$ cat config.mk
export PLATFORM = ihp-sg13g2
export DESIGN_NAME = sbox_sched
export DESIGN_NICKNAME = d
export VERILOG_FILES = /design/src/rtl/sbox_sched.sv
export SDC_FILE = /design/constraint.sdc
export NUM_CORES = 2
export LEC_CHECK = 0
export BUFFER_PORTS_ARGS = -buffer_cell sg13g2_buf_2
export CAP_MARGIN = 20
export CORE_MARGIN = 20
export CORE_UTILIZATION = 23
export CTS_BUF_LIST = sg13g2_buf_4 sg13g2_buf_8
export DETAILED_ROUTE_END_ITERATION = 10
export PLACE_DENSITY = 0.34
export SETUP_SLACK_MARGIN = 0.02
export SKIP_LAST_GASP = 1
export SYNTH_ARGS = -nofsm -noshare
export SYNTH_HDL_FRONTEND = slang
export SYNTH_SLANG_ARGS = --single-unit
$ cat constraint.sdc
create_clock -name clk -period 12.15 [get_ports clk]
set_input_delay 1.8225 -clock clk [delete_from_list [all_inputs] [get_ports clk]]
set_output_delay 1.8225 -clock clk [all_outputs]
set_load 0.01 [all_outputs]
$ cat src/rtl/sbox_sched.sv
// Shared 4-lane AES forward S-box scheduler: arbitrates a 128-bit state SubBytes
// port and a 32-bit key-schedule SubWord port onto one 32-bit substitution bank.
module sbox_sched (
  input  logic         clk,
  input  logic         rst_n,
  input  logic         s_req,
  input  logic [127:0] s_data,
  output logic         s_ack,
  output logic         s_valid,
  output logic [127:0] s_result,
  input  logic         k_req,
  input  logic [31:0]  k_data,
  output logic         k_ack,
  output logic         k_valid,
  output logic [31:0]  k_result,
  output logic         busy
);

  typedef enum logic [1:0] {IDLE, SUB_S, SUB_K} state_t;

  state_t       state_q, state_d;
  logic [1:0]   beat_q, beat_d;
  logic         last_k_q, last_k_d;
  logic [127:0] op_q, op_d;
  logic [95:0]  acc_q, acc_d;
  logic [127:0] s_result_q, s_result_d;
  logic [31:0]  k_result_q, k_result_d;
  logic         s_ack_q, s_ack_d, k_ack_q, k_ack_d;
  logic         s_valid_q, s_valid_d, k_valid_q, k_valid_d;
  logic [31:0]  lane_in, lane_out;
  logic         grant_s, grant_k;

  function automatic logic [7:0] gmul(input logic [7:0] a, input logic [7:0] b);
    logic [7:0] p, x;
    p = 8'h00;
    x = a;
    for (int i = 0; i < 8; i++) begin
      if (b[i]) p = p ^ x;
      x = {x[6:0], 1'b0} ^ (x[7] ? 8'h1b : 8'h00);
    end
    return p;
  endfunction

  // Multiplicative inverse as x^254 (maps 0 to 0), followed by the AES affine transform.
  function automatic logic [7:0] sbox(input logic [7:0] x);
    logic [7:0] sq, inv;
    sq  = x;
    inv = 8'h01;
    for (int k = 1; k < 8; k++) begin
      sq  = gmul(sq, sq);
      inv = gmul(inv, sq);
    end
    return inv ^ {inv[6:0], inv[7]} ^ {inv[5:0], inv[7:6]} ^
           {inv[4:0], inv[7:5]} ^ {inv[3:0], inv[7:4]} ^ 8'h63;
  endfunction

  always_comb begin
    lane_in = op_q[31:0];
    if (state_q == SUB_S) begin
      case (beat_q)
        2'd1:    lane_in = op_q[63:32];
        2'd2:    lane_in = op_q[95:64];
        2'd3:    lane_in = op_q[127:96];
        default: lane_in = op_q[31:0];
      endcase
    end
    for (int i = 0; i < 4; i++) lane_out[8*i +: 8] = sbox(lane_in[8*i +: 8]);
  end

  // On contention the port that did not win last time goes first.
  assign grant_k = k_req && (!s_req || !last_k_q);
  assign grant_s = s_req && !grant_k;

  always_comb begin
    state_d    = state_q;
    beat_d     = beat_q;
    last_k_d   = last_k_q;
    op_d       = op_q;
    acc_d      = acc_q;
    s_result_d = s_result_q;
    k_result_d = k_result_q;
    s_ack_d    = 1'b0;
    k_ack_d    = 1'b0;
    s_valid_d  = 1'b0;
    k_valid_d  = 1'b0;
    case (state_q)
      IDLE: begin
        if (grant_k) begin
          op_d     = {96'h0, k_data};
          last_k_d = 1'b1;
          k_ack_d  = 1'b1;
          state_d  = SUB_K;
        end else if (grant_s) begin
          op_d     = s_data;
          last_k_d = 1'b0;
          s_ack_d  = 1'b1;
          beat_d   = 2'd0;
          state_d  = SUB_S;
        end
      end
      SUB_S: begin
        beat_d = beat_q + 2'd1;
        case (beat_q)
          2'd0: acc_d[31:0]  = lane_out;
          2'd1: acc_d[63:32] = lane_out;
          2'd2: acc_d[95:64] = lane_out;
          default: begin
            // Whole state lands at once so no partial result is ever visible.
            s_result_d = {lane_out, acc_q};
            s_valid_d  = 1'b1;
            state_d    = IDLE;
          end
        endcase
      end
      SUB_K: begin
        k_result_d = lane_out;
        k_valid_d  = 1'b1;
        state_d    = IDLE;
      end
      default: state_d = IDLE;
    endcase
  end

  always_ff @(posedge clk or negedge rst_n) begin
    if (!rst_n) begin
      state_q    <= IDLE;
      beat_q     <= 2'd0;
      last_k_q   <= 1'b0;
      op_q       <= '0;
      acc_q      <= '0;
      s_result_q <= '0;
      k_result_q <= '0;
      s_ack_q    <= 1'b0;
      k_ack_q    <= 1'b0;
      s_valid_q  <= 1'b0;
      k_valid_q  <= 1'b0;
    end else begin
      state_q    <= state_d;
      beat_q     <= beat_d;
      last_k_q   <= last_k_d;
      op_q       <= op_d;
      acc_q      <= acc_d;
      s_result_q <= s_result_d;
      k_result_q <= k_result_d;
      s_ack_q    <= s_ack_d;
      k_ack_q    <= k_ack_d;
      s_valid_q  <= s_valid_d;
      k_valid_q  <= k_valid_d;
    end
  end

  assign s_ack    = s_ack_q;
  assign k_ack    = k_ack_q;
  assign s_valid  = s_valid_q;
  assign k_valid  = k_valid_q;
  assign s_result = s_result_q;
  assign k_result = k_result_q;
  assign busy     = (state_q != IDLE);

endmodule
== Yosys cells after proc, flatten, opt, wreduce, memory -nomap -nowiden ==
Cells that the tools add are included.

* Output and inout port bits: 165
* Register bits: 393
* Input port bits: 164
* Logic and storage cells: 1652

* Reduce and logical (&&, ||, !) cells: 19
* Add/sub/neg operators: 1
* Equal/unequal tests: 9
* Bitwise operators: 777
* Muxes and demuxes: 833

{| class="wikitable"
|+ Operators with widths
! operator !! count
|-
| 2-to-1 mux 8 bit || 420
|-
| bitwise XOR 8 bit || 380
|-
| bitwise XOR 8 x 5 -> 8 bit || 364
|-
| 2-to-1 mux 5 bit || 368
|-
| 2-to-1 mux 128 bit || 2
|-
| case mux 32 bit (3 select lines) || 1
|-
| 2-to-1 mux 32 bit || 1
|-
| 2-to-1 mux 7 bit || 4
|-
| inverter 1 bit (first input constant) || 28
|-
| 2-to-1 mux 6 bit || 4
|-
| 2-to-1 mux 2 bit || 9
|-
| 2-to-1 mux 4 bit || 4
|-
| inverter 4 bit || 4
|-
| 2-to-1 mux 1 bit || 14
|-
| 2-to-1 mux 3 bit || 4
|-
| AND reduction 2 bit || 6
|-
| case mux 2 bit (2 select lines) || 2
|-
| equality test 2 bit (second input constant) || 3
|-
| != test 2 bit (second input constant) || 3
|-
| nonzero test 2 bit || 3
|-
| equality test 2 x 1 -> 1 bit (second input constant) || 2
|-
| zero test 2 bit || 2
|-
| zero test 1 bit || 3
|-
| != test 3 bit (second input constant) || 1
|-
| other kinds (6) || 7
|}

== Logic depth before layout (Yosys ltp) ==
* Depth after elaboration: 135
* Depth in mapped cells: 78
* Mapped depth without buffers: 54

== Worst setup path before layout ==
OpenSTA, ideal clock, no wires.

* Kind: register to register
* Start point: reg state_q[1]
* End point: reg acc_q[38]
* Clock period less this slack: 8758 ps
* Data required time: 12030 ps
* Buffers on the path: 23
* Library setup time: 120 ps
* Cell stages (with the launch flop): 76
* Arrival time: 8639 ps
* Path slack: 3392 ps
* Cell sequence: dfrbpq_1 buf_16 nand2b_2 buf_8 buf_16 buf_16 buf_16 buf_16 a221oi_1 buf_4 xor2_1 buf_4 a22oi_1 a221oi_1 buf_2 nand3_1 buf_4 nand3_1 [40 not listed] nor2b_1 xnor2_1 xnor2_1 xnor2_1 xnor2_1 buf_4 xnor2_1 buf_4 xnor2_1 buf_4 xor2_1 xor2_1 nor2_1 xnor2_1 xnor2_1 xor2_1 xnor2_1 mux2_1

* Cells in the longest elaborated chain, start to end: 131
* Elaborated cells on any way between the ends: 393
* Classes of those cells: eq/ne (1); mux (204); bitwise (187); reduce/logical (1)

{| class="wikitable"
|+ RTL lines
! item !! RTL line !! text
|-
| start, declared || 21 || <nowiki>state_t state_q, state_d;</nowiki>
|-
| start signal, assigned || 138 || <nowiki>state_q <= state_d;</nowiki>
|-
| equality test 2 x 1 -> 1 bit (*) || 59, 86 ||
|-
| 2-to-1 mux 32 bit || 59 || <nowiki>if (state_q == SUB_S) begin</nowiki>
|-
| 2-to-1 mux 5 bit || 39 || <nowiki>x = {x[6:0], 1'b0} ^ (x[7] ? 8'h1b : 8'h00);</nowiki>
|-
| bitwise XOR 8 x 5 -> 8 bit || 39 ||
|-
| bitwise XOR 8 bit || 38 || <nowiki>if (b[i]) p = p ^ x;</nowiki>
|-
| 2-to-1 mux 8 bit || 38 ||
|-
| bitwise XOR 8 bit || 38 ||
|-
| 2-to-1 mux 8 bit || 38 ||
|-
| [113 not listed] || - ||
|-
| 2-to-1 mux 8 bit || 38 ||
|-
| bitwise XOR 8 bit || 38 ||
|-
| 2-to-1 mux 8 bit || 38 ||
|-
| bitwise XOR 8 bit || 38 ||
|-
| 2-to-1 mux 8 bit || 38 ||
|-
| bitwise XOR 8 bit (3 in a row) || 53 || <nowiki>return inv ^ {inv[6:0], inv[7]} ^ {inv[5:0], inv[7:6]} ^</nowiki>
|-
| bitwise XOR 8 bit || 54 || <nowiki>{inv[4:0], inv[7:5]} ^ {inv[3:0], inv[7:4]} ^ 8'h63;</nowiki>
|-
| inverter 4 bit (no source line) || - ||
|-
| end signal, assigned || 130 || <nowiki>acc_q <= '0;</nowiki>
|-
| end signal, assigned || 142 || <nowiki>acc_q <= acc_d;</nowiki>
|-
| end, declared || 25 || <nowiki>logic [95:0] acc_q, acc_d;</nowiki>
|}

Every way passes the cells marked *; elsewhere a longest branch is shown, timed or not.
A chain may end at the register's enable or synchronous reset.

== Worst setup path in the final report ==
* Start point: reg beat_q[0]
* End point: reg s_result_q[99], in the netlist s_result[99]

* Cells in the longest elaborated chain, start to end: 131
* Elaborated cells on any way between the ends: 398
* Classes of those cells: eq/ne (3); mux (205); bitwise (187); reduce/logical (3)

{| class="wikitable"
|+ RTL lines
! item !! RTL line !! text
|-
| start, declared || 22 || <nowiki>logic [1:0] beat_q, beat_d;</nowiki>
|-
| start signal, assigned || 139 || <nowiki>beat_q <= beat_d;</nowiki>
|-
| equality test 2 bit (tied with other cells) || 60 || <nowiki>case (beat_q)</nowiki>
|-
| case mux 32 bit (3 select lines) || 60 ||
|-
| 2-to-1 mux 32 bit || 59 ||
|-
| 2-to-1 mux 5 bit (tied with other cells) || 39 ||
|-
| bitwise XOR 8 x 5 -> 8 bit / bitwise XOR 8 bit (equally long branches) || 39, 38 ||
|-
| bitwise XOR 8 bit / 2-to-1 mux 8 bit (equally long branches) || 38 ||
|-
| 2-to-1 mux 8 bit / bitwise XOR 8 bit (equally long branches) || 38 ||
|-
| bitwise XOR 8 bit / 2-to-1 mux 8 bit (equally long branches) || 38 ||
|-
| [113 not listed] || - ||
|-
| bitwise XOR 8 bit || 38 ||
|-
| 2-to-1 mux 8 bit || 38 ||
|-
| bitwise XOR 8 bit || 38 ||
|-
| 2-to-1 mux 8 bit || 38 ||
|-
| bitwise XOR 8 bit || 38 ||
|-
| 2-to-1 mux 8 bit || 38 ||
|-
| bitwise XOR 8 bit (3 in a row) || 53 ||
|-
| bitwise XOR 8 bit || 54 ||
|-
| end signal, assigned || 143 || <nowiki>s_result_q <= s_result_d;</nowiki>
|-
| end, declared || 26 || <nowiki>logic [127:0] s_result_q, s_result_d;</nowiki>
|}

Several ways; a longest one is shown, not always the timed one.

==> results by group <==
GRT
  – Total GRT Usage: 0.0829
  – Remaining Overflow, GRT: 0
  – First-pass GRT wire length: 570000 µm
  – Vias in the first global route: approximately 68000
  – Largest net degree at the start of global routing: 9
  – Initial antenna violation count: 7

Clocking
  – Clock tree root driver cell: buf_8
  – CTS buffer count: 60
  – H-tree levels: 3
  – Clock Sinks: 393
  – CTS tree: built
  – Clk slew on worst S/H paths: 50 ps
  – Clock Path Buffers: 3
  – Hold buffer count at cts: 0
  – Worst skew pair latency: 390 ps

Floorplanning
  – Tap cells: 0
  – # rows: 193
  – Die Area: 602000 µm²
  – Die X: between 700 and 800 µm
  – Core box area: 536000 µm²
  – Ports: 329
  – Die H: 776 µm
  – Initial core utilization: 0.232

Layout
  – Multi-input logic area: 90600 µm²
  – Area growth syn-to-layout: 3.22%
  – Commonest non-fill, non-tap cell in the layout: xnor2_1
  – Final Cell Area: 129000 µm²
  – Commonest cells after routing, fill and taps aside: xnor2_1 (2118), buf_1 (1399), nor2_1 (1239)
  – Share of layout cells above drive strength 1: 0.0711
  – Register Area: 19300 µm²
  – Post-route non-filler standard cell count: 10700
  – Nets: 10800
  – Fillers: 38500

Placement
  – Area after DPL: 123000 µm²
  – HPWL after DPL: ~340000 µm
  – Cells after DPL: 10200
  – GPL Wtd Cong: approximately 0.5
  – Port Buffers: 328

Worst setup path
  – Crit end category: flop
  – Worst r2r path cells: a little over 70
  – Crit path launch type: flop
  – Bufs and invs on worst path: 21
  – Top delay family on crit path: XOR/XNOR gates
  – Worst-path maximum fanout: 8
  – Max incr delay on CP: 270 ps
  – Crit path depth: 71
  – CP Data Required Time: around 12000 ps
  – Critical path class: flop to flop
  – Crit-path slowest cell: dfrbpq_2
  – Critical path's most frequent cell: xnor2_1
  – Worst Path Arrival: 11470 ps
  – Reg-to-reg slack, setup: 900 ps

Logic synthesis
  – Yosys reg bits: 393
  – Distinct cell type count after synthesis: between 40 and 50
  – Post-Synthesis Net Count: roughly 10000
  – Post-synthesis sequential area ratio: 0.155
  – Synth warn: 1
  – Syn Std Cell Area: around 120000 µm²
  – Mapped Cells: 9928
  – Mean post-synth cell area: 12.5 µm²

Routing
  – Vias: 67400
  – Vias/cell: 6.31
  – DR WL/cell: 37.8 µm
  – Routed wire length: 404000 µm
  – DRC: 0
  – DRT Pass-1 Iters: 5
  – Initial DRC count: 3434
  – Antenna Nets Post-Route: 0

Timing
  – Final min period: 11250 ps
  – Final hold vios: 0
  – Worst Max-Slew Pin Slew: roughly 1500 ps
  – Final period utilization: 0.926
  – Max-fanout violation count: 0
  – Max-Slew Margin vs Limit: 0.409
  – WHS: between 200 and 300 ps
  – Final setup vio count: 0
  – Fmax: 88.9 MHz
  – Final Slew Violations: 0
  – Clock Skew: 50.9 ps
  – RSZ-0062 raised after global routing: no

Worst hold path
  – Hold Path Class: flop to flop
  – Hold depth: 2

Run
  – Max-cap check violation count: 0

Status
  – Status: complete, no violations
state kept, by name (all words and copies together) (netlist names), 2 cells and up:
name / flops
beat_q: 2
k_result: 32
op_q: 128
s_result: 128
state_q: 2
acc_q: 96
cells by family (layout without fill, tap and decap cells):
group | after synthesis | count (layout) | synth area share
mux | 419 | 419 | 0.0614
simple gates | 3555 | 3555 | 0.238
other cells | 0 | 4 | 0
xor+xnor | 2634 | 2634 | 0.307
flops | 393 | 393 | 0.155
compound gates | 1477 | 1477 | 0.120
buf+inv | 1450 | 2202 | 0.118
through the flow:
stage	TNS, ps	util	worst slack, ps
final	0	0.240	896
after global routing	0	0.240	6.17
after CTS	0	0.234	40.8
after detailed placement	-43280	0.229	-766
after global placement	-45290	0.229	-759
after floorplan	0	-	3390
layout make-up:
type / instances / share of cell area
Clock buffer: 67 / 0.0123
Clock inverter: 4 / 0.000240
Inverter: 147 / 0.00645
Sequential cell: 393 / 0.150
Timing Repair Buffer: 1984 / 0.126
Antenna cell: 4 / 0.000169
Multi-Input combinational cell: 8085 / 0.705
path summary, 6_finish.rpt:
check,to,startpoint
setup / recovery,s_result[99],beat_q[0]
hold / removal,acc_q[77],acc_q[77]
setup reg to reg,s_result[99],beat_q[0]
hold reg to reg,acc_q[77],acc_q[77]
max in group asynchronous,state_q[0],rst_n
min in group asynchronous,op_q[98],rst_n
layer usage:
layer	share of wire	vias up	routed length [µm]	GRT usage
Metal1	-	33900	-	-
Metal2	0.49	32200	198000	0.186
Metal3	0.49	1274	197000	0.148
Metal4	0.022	14	8830	0.000654
Metal5	0.00040	-	161	0
Yosys cell counts, drive strengths merged:
cell type / count / area, µm²
xnor2: 2118 / 30700
buf: 1303 / 13900
nor2: 1272 / 9310
nand2: 923 / 6720
o21ai: 622 / 5640
xor2: 516 / 7490
a21oi: 432 / 4000
mux2: 417 / 7570
dfrbpq: 393 / 19300
nand3: 293 / 2660
nor3: 251 / 2350
a22oi: 163 / 1770
a221oi: 156 / 2260
inv: 147 / 827
nand2b: 146 / 1330
and2: 130 / 1180
nor2b: 125 / 1140
a21o: 104 / 1320
nor4: 72 / 860
or2: 72 / 655
and3: 61 / 775
nand4: 59 / 642
nand3b: 48 / 610
and4: 41 / 595
or3: 33 / 419
or4: 29 / 421
mux4: 2 / 76.2
timing repair:
item | in CTS | in global routing
setup buffers | 97 | 304
setup endpoints to repair | 150 | 160
cloned | 0 | 0
pin swaps | 54 | 141
resized for setup | 4 | 32
worst register-to-register path: cells and delay by family (launching register included):
kind	cells	stage delay, ps
DFF	1	270
xor gates and xnor gates	30	4850
and+or+nand+nor	9	1070
AOI/OAI and AO/OA	8	780
buffers and inverters	21	3540
muxes	3	550
Power is left out: the tool's default activity adds up to more than one toggle a clock period on the data nets, which glitch-free logic cannot reach.
